==> src/rtl/borrow_look_ahead_divider_eight.sv <==
// Sequential 8-bit unsigned restoring divider, one quotient bit per clock.
// Each iteration does one trial subtraction through a 9-bit borrow look-ahead
// subtractor whose borrows are flat sum-of-products terms with no ripple chain.
// Ports:
//   clk, rst          rising-edge clock, asynchronous active-high reset
//   start             request; accepted only in IDLE or DONE
//   dividend, divisor unsigned operands, sampled with an accepted start
//   busy              high while iterating
//   done              one-cycle pulse when results become valid
//   div_by_zero       latched divisor was zero; held until the next accept
//   quotient          result, held until the next result is produced
//   remainder         result, held until the next result is produced
module borrow_look_ahead_divider_eight #(
  parameter logic [7:0] DZ_QUOTIENT = 8'hFF
) (
  input  logic       clk,
  input  logic       rst,
  input  logic       start,
  input  logic [7:0] dividend,
  input  logic [7:0] divisor,
  output logic       busy,
  output logic       done,
  output logic       div_by_zero,
  output logic [7:0] quotient,
  output logic [7:0] remainder
);

  localparam int unsigned W  = 8;
  localparam int unsigned SW = W + 1;
  localparam int unsigned CW = 3;

  typedef enum logic [1:0] {IDLE, RUN, DONE} state_t;

  state_t        state, state_nxt;
  logic [W-1:0]  q, q_nxt;
  logic [W-1:0]  r, r_nxt;
  logic [W-1:0]  dvsr, dvsr_nxt;
  logic [CW-1:0] cnt, cnt_nxt;
  logic [W-1:0]  quo_nxt, rem_nxt;
  logic          dbz_nxt;

  // Borrow into bit i: OR over j<i of g[j] AND p[j+1..i-1], borrow-in zero.
  function automatic logic borrow_at(input logic [SW-1:0] g,
                                     input logic [SW-1:0] p,
                                     input int unsigned   i);
    logic acc;
    logic term;
    acc = 1'b0;
    for (int unsigned j = 0; j < SW; j++) begin
      if (j < i) begin
        term = g[j];
        for (int unsigned k = 0; k < SW; k++) begin
          if (k > j && k < i) term = term & p[k];
        end
        acc = acc | term;
      end
    end
    return acc;
  endfunction

  // Trial subtraction S - {0,divisor}, S = {R, next dividend bit}.
  logic [SW-1:0] s_ext, d_ext, g, p;
  logic [W-1:0]  dif;
  logic          bout;

  assign s_ext = {r, q[W-1]};
  assign d_ext = {1'b0, dvsr};

  always_comb begin
    g = ~s_ext & d_ext;
    p = ~(s_ext ^ d_ext);
    for (int unsigned i = 0; i < W; i++) begin
      dif[i] = ~p[i] ^ borrow_at(g, p, i);
    end
    bout = borrow_at(g, p, SW);
  end

  // The kept remainder is always below the divisor, so bit 8 is zero either way.
  logic [W-1:0] r_step, q_step;
  assign r_step = bout ? s_ext[W-1:0] : dif;
  assign q_step = {q[W-2:0], ~bout};

  logic accept;
  assign accept = start && (state != RUN);

  // Next-state and next-value logic.
  always_comb begin
    state_nxt = state;
    q_nxt     = q;
    r_nxt     = r;
    dvsr_nxt  = dvsr;
    cnt_nxt   = cnt;
    quo_nxt   = quotient;
    rem_nxt   = remainder;
    dbz_nxt   = div_by_zero;
    case (state)
      IDLE, DONE: begin
        state_nxt = IDLE;
        if (accept) begin
          if (divisor == '0) begin
            quo_nxt   = DZ_QUOTIENT;
            rem_nxt   = dividend;
            dbz_nxt   = 1'b1;
            state_nxt = DONE;
          end else begin
            dvsr_nxt  = divisor;
            q_nxt     = dividend;
            r_nxt     = '0;
            cnt_nxt   = '0;
            dbz_nxt   = 1'b0;
            state_nxt = RUN;
          end
        end
      end
      RUN: begin
        q_nxt   = q_step;
        r_nxt   = r_step;
        cnt_nxt = cnt + CW'(1);
        if (cnt == CW'(W - 1)) begin
          quo_nxt   = q_step;
          rem_nxt   = r_step;
          state_nxt = DONE;
        end
      end
      default: state_nxt = IDLE;
    endcase
  end

  // State and registered outputs.
  always_ff @(posedge clk or posedge rst) begin
    if (rst) begin
      state       <= IDLE;
      q           <= '0;
      r           <= '0;
      dvsr        <= '0;
      cnt         <= '0;
      busy        <= 1'b0;
      done        <= 1'b0;
      div_by_zero <= 1'b0;
      quotient    <= '0;
      remainder   <= '0;
    end else begin
      state       <= state_nxt;
      q           <= q_nxt;
      r           <= r_nxt;
      dvsr        <= dvsr_nxt;
      cnt         <= cnt_nxt;
      busy        <= (state_nxt == RUN);
      done        <= (state_nxt == DONE);
      div_by_zero <= dbz_nxt;
      quotient    <= quo_nxt;
      remainder   <= rem_nxt;
    end
  end

endmodule

==> config.mk <==
export PLATFORM = ihp-sg13g2
export DESIGN_NAME = borrow_look_ahead_divider_eight
export DESIGN_NICKNAME = d
export VERILOG_FILES = /design/src/rtl/borrow_look_ahead_divider_eight.sv
export SDC_FILE = /design/constraint.sdc
export NUM_CORES = 1
export LEC_CHECK = 0
export ABC_AREA = 1
export ABC_CLOCK_PERIOD_IN_PS = 3600
export BUFFER_PORTS_ARGS = -buffer_cell sg13g2_buf_1
export CAP_MARGIN = 20
export CELL_PAD_IN_SITES_DETAIL_PLACEMENT = 0
export CELL_PAD_IN_SITES_GLOBAL_PLACEMENT = 2
export CORE_ASPECT_RATIO = 1.5
export CORE_MARGIN = 20
export CORE_UTILIZATION = 39
export DETAILED_ROUTE_END_ITERATION = 10
export GPL_TIMING_DRIVEN = 0
export HOLD_SLACK_MARGIN = 0.03
export PLACE_DENSITY = 0.89
export SLEW_MARGIN = 20
export SYNTH_ARGS = -nofsm -noshare
export SYNTH_HDL_FRONTEND = slang
export SYNTH_SLANG_ARGS = --single-unit
==> constraint.sdc <==
create_clock -name clk -period 3.6 [get_ports clk]
set_input_delay 0.36 -clock clk [delete_from_list [all_inputs] [get_ports clk]]
set_output_delay 0.36 -clock clk [all_outputs]
set_load 0.01 [all_outputs]
==> impl_metrics.csv, run 1 <==
group,metric,value,unit
setup_path,worst_path_largest_cell_delay,0.26,ns
pwr,p_leak,356,nW
setup_path,critical_path_depth,9,
pwr,p_total,0.00216,W
setup_path,worst_setup_path_startpoint,"divisor[3]",
die,num_rows,32,
sta,timing.final.max_slew_violations,0,
cts,cts.clk_slew.worst_paths,0.04,ns
route,firstDrtPassIters,4,
logic_synthesis,post_synthesis_sequential_area_ratio,53.6,%
die,floorplan.io_pins,38,
sta,final_critical_period,1.74,ns
finish,regArea,2250,um2
sta,timing.slew.headroom,85.8,%
finish,area_delta_synth_final,12.7,%
sta,clock.fmax,574,MHz
pwr,vdd_ir_drop_max,4.06,mV
die,die_h,167,um
cts,clock_latency,0.23,ns
min_path,hold_path_class,"flop to flop",
cts,cts_tree,"built",
setup_path,worst_ep_required_time,3.71,ns
setup_path,critPathBufInv,4,
logic_synthesis,synthDistinctLibCells,23,
global_route,grt_pass1_wl,12800,um
logic_synthesis,synth_compound_gate_area_share,13.0,%
cts,cts_post_setup_buffers_inserted,0,
route,route.detailed.drc,0,
setup_path,regToRegStartpoint,"q[7]",
sta,finalSetupViolCount,0,
pwr,power-per-cell-area,456,nW/um2
finish,most_frequent_standard_cell_in_the_layout_excluding_fill_and_tap_cells,"sg13g2_buf_1",
setup_path,maximum_fanout_along_the_worst_path,8,
die,core,10200,um2
setup_path,crit_path_end_kind,"flop",
placed_design,routabilityCongestion,0.486,
logic_synthesis,combinational_family_with_the_most_area_after_synthesis,"simple AND/OR/NAND/NOR gates",
die,die_w,125,um
sta,setup_tns,0,ns
finish,most_frequent_cells_in_the_layout,"60 x sg13g2_buf_1, 47 x sg13g2_nand2_1, 46 x sg13g2_dfrbpq_1",
status,status,"complete, no violations",
finish,multi_input_area,1700,um2
logic_synthesis,fraction_of_post_synthesis_cell_area_in_the_top_cell_type_by_area,53.6,%
cts,hold_buf_count_cts,0,
job,cap_viol_max_count,0,
logic_synthesis,syn-cell-area,4200,um2
sta,finalHoldViolations,0,
die,floorplan.die_area,20900,um2
route,post_dr_vias_cell,5.63,
sta,timing_worst_slew_pin_value,0.356,ns
finish,final_nets,354,
logic_synthesis,yosys_warnings,1,
logic_synthesis,synth_top_cell_by_area,"sg13g2_dfrbpq_1",
finish,nFillCells,657,
cts,clock_path_buffers,2,
setup_path,setup.worst_path.class,"primary input to flop",
setup_path,timing.critical_path.to,"cnt[1]",
setup_path,regToRegSetupSlack,1.90,ns
logic_synthesis,syn-num-nets,289,
setup_path,critPathTopFamily,"simple AND/OR/NAND/NOR gates",
cts,cts_buffers,9,
cts,post_cts_resized,0,
setup_path,capturing_point_of_the_worst_reg2reg_path,"remainder[7]",
setup_path,critPathSlowestCell,"sg13g2_nor4_1",
die,initial_standard_cell_utilization_of_the_core,41.1,%
route,antenna_violating_nets_post_route,0,
route,routed-via-count,1885,
logic_synthesis,synth_area_per_cell,15.6,um2
finish,post-route-cell-area,4740,um2
setup_path,startpoint_type,"primary input",
setup_path,critical_path.most_common_cell,"sg13g2_buf_1",
die,tapcell.inserted,0,
global_route,first_global_vias,1912,
sta,layout_worst_path_cycle_share,48.4,%
sta,drv_fanout,0,
finish,antenna_cells,0,
sta,fin_skew,0.00553,ns
setup_path,arrival,1.85,ns
sta,worst_hold_slack,0.299,ns
setup_path,worst-r2r-cell-count,18,
setup_path,crit_chain,"buf_1 > inv_1 > nand4_1 > nor4_1 > nor2_1 > nor2_1 > buf_1 > buf_1 > a21o_1",
global_route,congestion_overflow_gr,0,
global_route,antenna_violations_before_repair,0,
cts,cts.htree.levels,3,
logic_synthesis,synth-simple-area-share,22.5,%
logic_synthesis,yosys_reg_bits,46,
global_route,grt_start_max_net_pins,9,
min_path,worst_hold_startpoint,"quotient[3]",
logic_synthesis,syn_inst,270,
sta,grt_setup_unrepaired,"no",
global_route,global_route.usage.total,5.59,%
route,wl_per_cell,24.0,um
logic_synthesis,muxShareOfSynthArea,0.432,%
logic_synthesis,top_cells_by_area_synth,"sg13g2_dfrbpq_1 54%, sg13g2_nand2_1 8.1%, sg13g2_o21ai_1 5.6%",
route,drt-total-wl,8040,um
logic_synthesis,synth_xor_area_share,4.49,%
placed_design,placement.io_buffers,37,
route,drt_first_iter_violations,86,
cts,root_buffer,"sg13g2_buf_4",
finish,layout-drive-gt1-share,11.3,%
cts,clock_tree_sinks,46,
placed_design,standard_cell_area_after_detailed_placement,4590,um2
placed_design,dp_hpwl,6470,um
cell type report:
class                   count  share of cell area [%]
flip-flops and latches     46                    47.6
inverters                  30                    3.79
clock inverters             2                   0.230
repair buffers             54                    8.28
clock buffers               9                    2.76
multi-input cells         186                    35.8
plain buffers               8                    1.53
cell usage after synthesis:
cell type and instances:
sg13g2_a21o_1 1, sg13g2_a21oi_1 23, sg13g2_a21oi_2 6, sg13g2_buf_1 6, sg13g2_buf_4 2, sg13g2_dfrbpq_1 46, sg13g2_inv_1 23, sg13g2_inv_2 6
sg13g2_inv_4 1, sg13g2_mux2_1 1, sg13g2_nand2_1 47, sg13g2_nand2_2 12, sg13g2_nand2b_1 6, sg13g2_nand3_1 8, sg13g2_nand4_1 1, sg13g2_nor2_1 28
sg13g2_nor2_2 2, sg13g2_nor2b_1 10, sg13g2_nor3_1 1, sg13g2_nor4_1 1, sg13g2_o21ai_1 26, sg13g2_xnor2_1 12, sg13g2_xor2_1 1
metrics by stage:
stage | util, % | instances | setup slack, ns
after floorplan | - | 270 | 2.18
final | 46.3 | 335 | 1.86
after detailed placement | 45.0 | 324 | 1.62
after global routing | 46.3 | 335 | 1.69
after global placement | 43.8 | 307 | 1.70
after CTS | 46.3 | 335 | 1.86
how the worst min path moves through the flow:
stage	to	cells after the start	slack (ns)
after floorplan	cnt[2]	2	0.27
after global placement	cnt[2]	2	0.28
after detailed placement	quotient[2]	2	0.29
after CTS	dvsr[4]	3	0.29
after global routing	dvsr[2]	3	0.30
final	quotient[3]	2	0.30
flip-flops by register name (all words and copies together), names as in the netlist:
| name | cells |
|---|---|
| dvsr | 8 |
| q | 8 |
| div_by_zero | 1 |
| cnt | 3 |
| done | 1 |
| busy | 1 |
| r | 8 |
| remainder | 8 |
| quotient | 8 |
tightest hold or removal path, cell delays in order (launching register included):
cell	delay, ns
sg13g2_dfrbpq_1	0.18
sg13g2_inv_1	0.03
sg13g2_o21ai_1	0.05
where the power goes:
group          total [W]  switching, W  internal (W)
clock network   0.000204      0.000110     0.0000936
registers        0.00113      0.000108       0.00102
logic           0.000829      0.000505      0.000323
total            0.00216      0.000723       0.00144
routing by layer:
layer,GRT usage (%),wire (um),vias to the layer above
Metal1,-,-,1026
Metal2,16.5,5040,834
Metal3,7.05,2920,25
Metal4,0,85,0
Metal5,0,0,-
logic make-up (layout without fill, tap and decap cells):
logic type,after synthesis,after routing
AO/OA/AOI/OAI,56,56
XOR/XNOR,13,13
flip-flops,46,46
buffers and inverters,38,103
multiplexers,1,1
AND/OR/NAND/NOR,116,116
No activity file was read; power rests on OpenSTA's default activity.
==> run 2: changes to the inputs <==
--- a/config.mk
+++ b/config.mk
@@ -6,18 +6,18 @@
 export NUM_CORES = 1
 export LEC_CHECK = 0
 export ABC_AREA = 1
-export ABC_CLOCK_PERIOD_IN_PS = 3600
+export ABC_CLOCK_PERIOD_IN_PS = 1400
 export BUFFER_PORTS_ARGS = -buffer_cell sg13g2_buf_1
 export CAP_MARGIN = 20
 export CELL_PAD_IN_SITES_DETAIL_PLACEMENT = 0
 export CELL_PAD_IN_SITES_GLOBAL_PLACEMENT = 2
 export CORE_ASPECT_RATIO = 1.5
 export CORE_MARGIN = 20
-export CORE_UTILIZATION = 39
+export CORE_UTILIZATION = 33
 export DETAILED_ROUTE_END_ITERATION = 10
 export GPL_TIMING_DRIVEN = 0
 export HOLD_SLACK_MARGIN = 0.03
-export PLACE_DENSITY = 0.89
+export PLACE_DENSITY = 0.81
 export SLEW_MARGIN = 20
 export SYNTH_ARGS = -nofsm -noshare
 export SYNTH_HDL_FRONTEND = slang
==> constraint.sdc (replaced) <==
create_clock -name clk -period 1.4 [get_ports clk]
set_input_delay 0.14 -clock clk [delete_from_list [all_inputs] [get_ports clk]]
set_output_delay 0.14 -clock clk [all_outputs]
set_load 0.01 [all_outputs]
==> run 2 against run 1 <==
Hold slack worse by 0.22 ns; register-to-register slack lost 2.1 ns; largest cell class unchanged; highest routed layer unchanged; flip-flop and latch count stayed put; via count grew 11%; sequential share of layout area fell by 4.8 points; clock skew grew 0.0023 ns; wire length increased by 16%; worst setup slack got worse by 2.0 ns; non-clock buffer count grew 48; combinational power rose to 3.5 times the previous value; design area up 11%; global-route usage rose by 0.28 points; the run now ends with negative setup slack unresolved.
==> impl_metrics.csv, run 2 (synthesized netlist as in run 1, its figures left out) <==
group,metric,value,unit
cts,cts_tree,"built",
global_route,antenna_violations_before_repair,0,
setup_path,timing.critical_path.to,"remainder[0]",
sta,drv_fanout,0,
status,violations,"negative setup slack",
setup_path,regToRegSetupSlack,-0.15,ns
sta,timing_worst_slew_pin_value,0.244,ns
cts,clock_tree_sinks,46,
die,die_h,178,um
sta,finalHoldViolations,0,
cts,cts.htree.levels,3,
sta,grt_setup_unrepaired,"yes",
setup_path,critical_path_depth,19,
setup_path,arrival,1.66,ns
route,drt_first_iter_violations,117,
cts,hold_buf_count_cts,0,
route,antenna_violating_nets_post_route,0,
sta,fin_skew,0.00779,ns
route,route.detailed.drc,0,
setup_path,setup.worst_path.class,"flop to flop",
placed_design,placement.io_buffers,37,
sta,timing.slew.headroom,90.3,%
die,die_w,132,um
sta,final_critical_period,1.55,ns
global_route,grt_start_max_net_pins,9,
setup_path,worst_path_largest_cell_delay,0.23,ns
die,floorplan.die_area,23500,um2
pwr,p_leak,448,nW
finish,antenna_cells,0,
global_route,global_route.usage.total,5.88,%
placed_design,dp_hpwl,6850,um
cts,clock_path_buffers,2,
setup_path,capturing_point_of_the_worst_reg2reg_path,"remainder[0]",
setup_path,critical_path.most_common_cell,"sg13g2_nand2_2",
pwr,vdd_ir_drop_max,8.99,mV
route,firstDrtPassIters,4,
setup_path,worst_ep_required_time,1.51,ns
route,wl_per_cell,24.1,um
finish,most_frequent_cells_in_the_layout,"107 x sg13g2_buf_1, 43 x sg13g2_dfrbpq_1, 31 x sg13g2_nand2_1",
global_route,grt_pass1_wl,14700,um
finish,area_delta_synth_final,25.5,%
route,drt-total-wl,9330,um
status,status,"complete, but fails checks",
cts,clock_latency,0.24,ns
setup_path,critPathSlowestCell,"sg13g2_dfrbpq_2",
placed_design,post-place-cells,323,
sta,finalSetupViolCount,18,
finish,layout-drive-gt1-share,18.3,%
cts,root_buffer,"sg13g2_buf_4",
setup_path,regToRegStartpoint,"q[7]",
setup_path,maximum_fanout_along_the_worst_path,3,
die,floorplan.io_pins,38,
cts,cts_buffers,9,
route,routed-via-count,2101,
sta,setup_tns,-2.10,ns
sta,setup_ws,-0.152,ns
finish,final_nets,402,
placed_design,routabilityCongestion,0.471,
die,tapcell.inserted,0,
job,cap_viol_max_count,0,
sta,timing.final.max_slew_violations,0,
finish,most_frequent_standard_cell_in_the_layout_excluding_fill_and_tap_cells,"sg13g2_buf_1",
finish,layout.cells.non_filler,388,
setup_path,critPathTopFamily,"simple AND/OR/NAND/NOR gates",
setup_path,worst_setup_path_startpoint,"q[7]",
die,initial_standard_cell_utilization_of_the_core,34.6,%
die,core,12100,um2
cts,cts.clk_slew.worst_paths,0.05,ns
die,num_rows,35,
setup_path,startpoint_type,"flop",
setup_path,worst-r2r-cell-count,19,
setup_path,crit_chain,"inv_4 > nand2_2 > o21ai_1 > nand2_1 > nand2_2 > nand2_2 > nand2_2 > nand2_2 > nand2_2 > nand2_2 > nand2_2 > nand2_2 > nand3_1 > nand2_2 > buf_2 > nand2_1 > nand2_1 > nand3_1 > a21oi_1",
global_route,congestion_overflow_gr,0,
global_route,first_global_vias,2215,
setup_path,crit_path_end_kind,"flop",
route,post_dr_vias_cell,5.41,
sta,clock.fmax,644,MHz
pwr,power-per-cell-area,1210,nW/um2
sta,layout_worst_path_cycle_share,111,%
setup_path,critPathBufInv,2,
min_path,hold_path_class,"primary input to flop",
-- run 2: changes by cell type in the layout (fill, tap and decap cells not counted), moves of 4 or more --
cell and change:
sg13g2_nand2_2 +16, sg13g2_nand2_1 -16, sg13g2_buf_2 +4, sg13g2_buf_1 +47
-- run 2: worst min path at each step --
stage / start / endpoint / cells after the start
finish: divisor[2] / dvsr[2] / 3
global route: divisor[4] / dvsr[4] / 3
CTS: divisor[2] / dvsr[2] / 3
detailed placement: quotient[7] / quotient[7] / 2
global placement: cnt[2] / cnt[2] / 2
floorplan: divisor[7] / dvsr[7] / 2
-- run 2: through the flow --
stage	instance area, um2	setup WS (ns)	power, W	util, %	hold WS [ns]
2_1_floorplan	4200	0.000886	0.00445	-	0.239
3_3_place_gp	4470	-0.275	0.00500	36.9	0.284
3_5_place_dp	4590	-0.373	0.00510	37.8	0.288
4_1_cts	5230	-0.161	0.00627	43.1	0.0631
5_1_grt	5270	-0.283	0.00688	43.5	0.0542
6_report	5270	-0.152	0.00641	43.5	0.0750
-- run 2: timing repair --
| action | 4_1_cts | 5_1_grt |
|---|---|---|
| cloned | 0 | 0 |
| endpoints found under the hold margin | 0 | 0 |
| setup buffers | 51 | 6 |
| pin swaps | 7 | 8 |
| endpoints found under the setup margin | 29 | 29 |
| resized for setup | 19 | 13 |
-- run 2: report_power, final --
part | total (W) | internal (W) | switching, W
Combinational | 0.00290 | 0.00128 | 0.00163
Clock | 0.000582 | 0.000281 | 0.000301
Sequential | 0.00292 | 0.00263 | 0.000289
-- run 2: area by class of cell --
class	instances	area, um2
fill	787	6850
sequential	46	2260
multi-input combinational	186	1790
timing repair buffer	102	780
inverter	30	192
clock buffer	14	167
buffer	8	72.6
clock inverter	2	10.9
-- run 2: layer usage --
layer	vias to the layer above	GRT usage, %	routed length, um
Metal3	38	7.09	3200
Metal1	1129	-	-
Metal4	0	0.223	202
Metal5	-	0	0
Metal2	934	17.7	5930
-- run 2: worst register-to-register path, delay by kind of cell, from the launching register on --
| family | cells | stage delay, ns |
|---|---|---|
| and+or+nand+nor | 15 | 0.90 |
| buffers and inverters | 2 | 0.13 |
| AOI/OAI and AO/OA | 2 | 0.18 |
| DFF | 1 | 0.23 |
==> run 3: changes to the inputs <==
--- a/config.mk
+++ b/config.mk
@@ -18,6 +18,7 @@
 export GPL_TIMING_DRIVEN = 0
 export HOLD_SLACK_MARGIN = 0.03
 export PLACE_DENSITY = 0.81
+export SKIP_LAST_GASP = 1
 export SLEW_MARGIN = 20
 export SYNTH_ARGS = -nofsm -noshare
 export SYNTH_HDL_FRONTEND = slang
==> run 3 against run 2 <==
The run still ends with negative setup slack unresolved; flip-flop and latch count unchanged; combinational power about the same; hold slack improved by 0.0016 ns; maximum frequency down 0.12%; register-to-register slack about the same; design area about the same; utilization barely moved.
==> impl_metrics.csv, run 3 (synthesized netlist as in run 1, its figures left out) <==
group,metric,value,unit
status,status,"complete, but fails checks",
status,violations,"negative setup slack",
cts,clock_tree_sinks,46,
setup_path,critPathBufInv,2,
die,tapcell.inserted,0,
die,die_h,178,um
route,wl_per_cell,24.0,um
sta,drv_fanout,0,
route,post_dr_vias_cell,5.42,
global_route,global_route.usage.total,5.86,%
setup_path,startpoint_type,"flop",
cts,cts_buffers,9,
placed_design,post-place-cells,323,
cts,cts_tree,"built",
die,floorplan.die_area,23500,um2
route,metal2Wirelength,5850,um
setup_path,regToRegSetupSlack,-0.15,ns
route,metal3_length,3200,um
placed_design,dp_hpwl,6850,um
finish,area_delta_synth_final,25.6,%
min_path,min_to,"dvsr[2]",
sta,setup_ws,-0.154,ns
setup_path,critical_path.most_common_cell,"sg13g2_nand2_2",
setup_path,capturing_point_of_the_worst_reg2reg_path,"remainder[0]",
global_route,congestion_overflow_gr,0,
finish,nFillCells,790,
setup_path,critPathSlowestCell,"sg13g2_dfrbpq_2",
placed_design,routabilityCongestion,0.471,
finish,final_nets,402,
cts,cts.htree.levels,3,
sta,fin_skew,0.00674,ns
sta,timing.slew.headroom,90.2,%
global_route,first_global_vias,2212,
min_path,whs_path_depth,3,
sta,timing.final.max_slew_violations,0,
finish,layout-drive-gt1-share,18.6,%
die,num_rows,35,
placed_design,placement.io_buffers,37,
setup_path,worst_ep_required_time,1.51,ns
pwr,power-per-cell-area,1210,nW/um2
pwr,p_leak,447,nW
placed_design,dp_worst_setup_slack,-0.373,ns
job,cap_viol_max_count,0,
sta,grt_setup_unrepaired,"yes",
global_route,grt_pass1_wl,14700,um
placed_design,standard_cell_area_after_detailed_placement,4590,um2
global_route,antenna_violations_before_repair,0,
setup_path,arrival,1.66,ns
die,core,12100,um2
finish,antenna_cells,0,
cts,cts.clk_slew.worst_paths,0.05,ns
route,routed-via-count,2102,
setup_path,setup.worst_path.class,"flop to flop",
global_route,grt_start_max_net_pins,9,
pwr,vdd_ir_drop_max,14.4,mV
setup_path,regToRegStartpoint,"q[7]",
sta,finalHoldViolations,0,
setup_path,critPathTopFamily,"simple AND/OR/NAND/NOR gates",
sta,timing_worst_slew_pin_value,0.246,ns
setup_path,worst-r2r-cell-count,19,
sta,clock.fmax,644,MHz
finish,most_frequent_standard_cell_in_the_layout_excluding_fill_and_tap_cells,"sg13g2_buf_1",
cts,clock_latency,0.23,ns
sta,final_critical_period,1.55,ns
route,route.metal4.wl,247,um
die,die_w,132,um
route,route.detailed.drc,0,
finish,post-route-cell-area,5280,um2
cts,clock_path_buffers,2,
min_path,hold_path_class,"primary input to flop",
finish,layout.cells.non_filler,388,
setup_path,worst_path_largest_cell_delay,0.23,ns
die,floorplan.io_pins,38,
sta,setup_tns,-2.14,ns
route,firstDrtPassIters,4,
setup_path,crit_path_end_kind,"flop",
cts,root_buffer,"sg13g2_buf_4",
sta,layout_worst_path_cycle_share,111,%
finish,most_frequent_cells_in_the_layout,"107 x sg13g2_buf_1, 43 x sg13g2_dfrbpq_1, 30 x sg13g2_nand2_1",
die,initial_standard_cell_utilization_of_the_core,34.6,%
route,antenna_violating_nets_post_route,0,
route,drt-total-wl,9300,um
sta,finalSetupViolCount,18,
setup_path,crit_chain,"inv_4 > nand2_2 > o21ai_1 > nand2_1 > nand2_2 > nand2_2 > nand2_2 > nand2_2 > nand2_2 > nand2_2 > nand2_2 > nand2_2 > nand3_1 > nand2_2 > buf_2 > nand2_1 > nand2_1 > nand3_1 > a21oi_1",
setup_path,maximum_fanout_along_the_worst_path,3,
route,drt_first_iter_violations,141,
min_path,worst_hold_startpoint,"divisor[2]",
## run 3: through the flow
| stage | total power, W | util, % | hold slack (ns) |
|---|---|---|---|
| finish | 0.00641 | 43.5 | 0.0766 |
| global route | 0.00688 | 43.5 | 0.0542 |
| CTS | 0.00625 | 43.1 | 0.0631 |
| detailed placement | 0.00510 | 37.8 | 0.288 |
| global placement | 0.00500 | 36.9 | 0.284 |
| floorplan | 0.00445 | - | 0.239 |
## run 3: repair_timing
action	4_1_cts	5_1_grt
setup buffers	51	7
hold buffers	0	0
setup endpoints to repair	29	29
pin swaps	7	9
gates resized for setup	17	16
cloned	0	0
## run 3: layout make-up
type	instances	area (um2)	share of cell area (%)
inverters	30	192	3.64
multi-input cells	186	1800	34.0
plain buffers	8	72.6	1.38
repair buffers	102	780	14.8
clock inverters	2	10.9	0.206
clock buffers	14	167	3.16
flip-flops and latches	46	2260	42.8
## run 3: metal layers
| layer | up-vias | track usage [%] | share of wire [%] |
|---|---|---|---|
| Metal5 | - | 0 | 0 |
| Metal4 | 0 | 0.223 | 2.7 |
| Metal3 | 41 | 7.08 | 34 |
| Metal2 | 931 | 17.7 | 63 |
| Metal1 | 1130 | - | - |
## run 3: tightest hold or removal path, delay by kind of cell
| kind | cells | cell delay, ns |
|---|---|---|
| AO/OA/AOI/OAI | 1 | 0.05 |
| buffers and inverters | 2 | 0.09 |
## run 3: how the worst max path moves through the flow
stage	slack, ns	depth (start not counted)	startpoint	to
floorplan	0.0009	18	dvsr[0]	remainder[2]
global placement	-0.28	10	divisor[3]	remainder[7]
detailed placement	-0.37	10	divisor[3]	q[7]
CTS	-0.16	19	q[7]	remainder[7]
global route	-0.28	19	q[7]	remainder[1]
finish	-0.15	19	q[7]	remainder[0]
## run 3: power breakdown
| group | switching, W | internal (W) |
|---|---|---|
| Clock | 0.000299 | 0.000281 |
| Sequential | 0.000289 | 0.00263 |
| Combinational | 0.00162 | 0.00128 |
| Total | 0.00221 | 0.00420 |
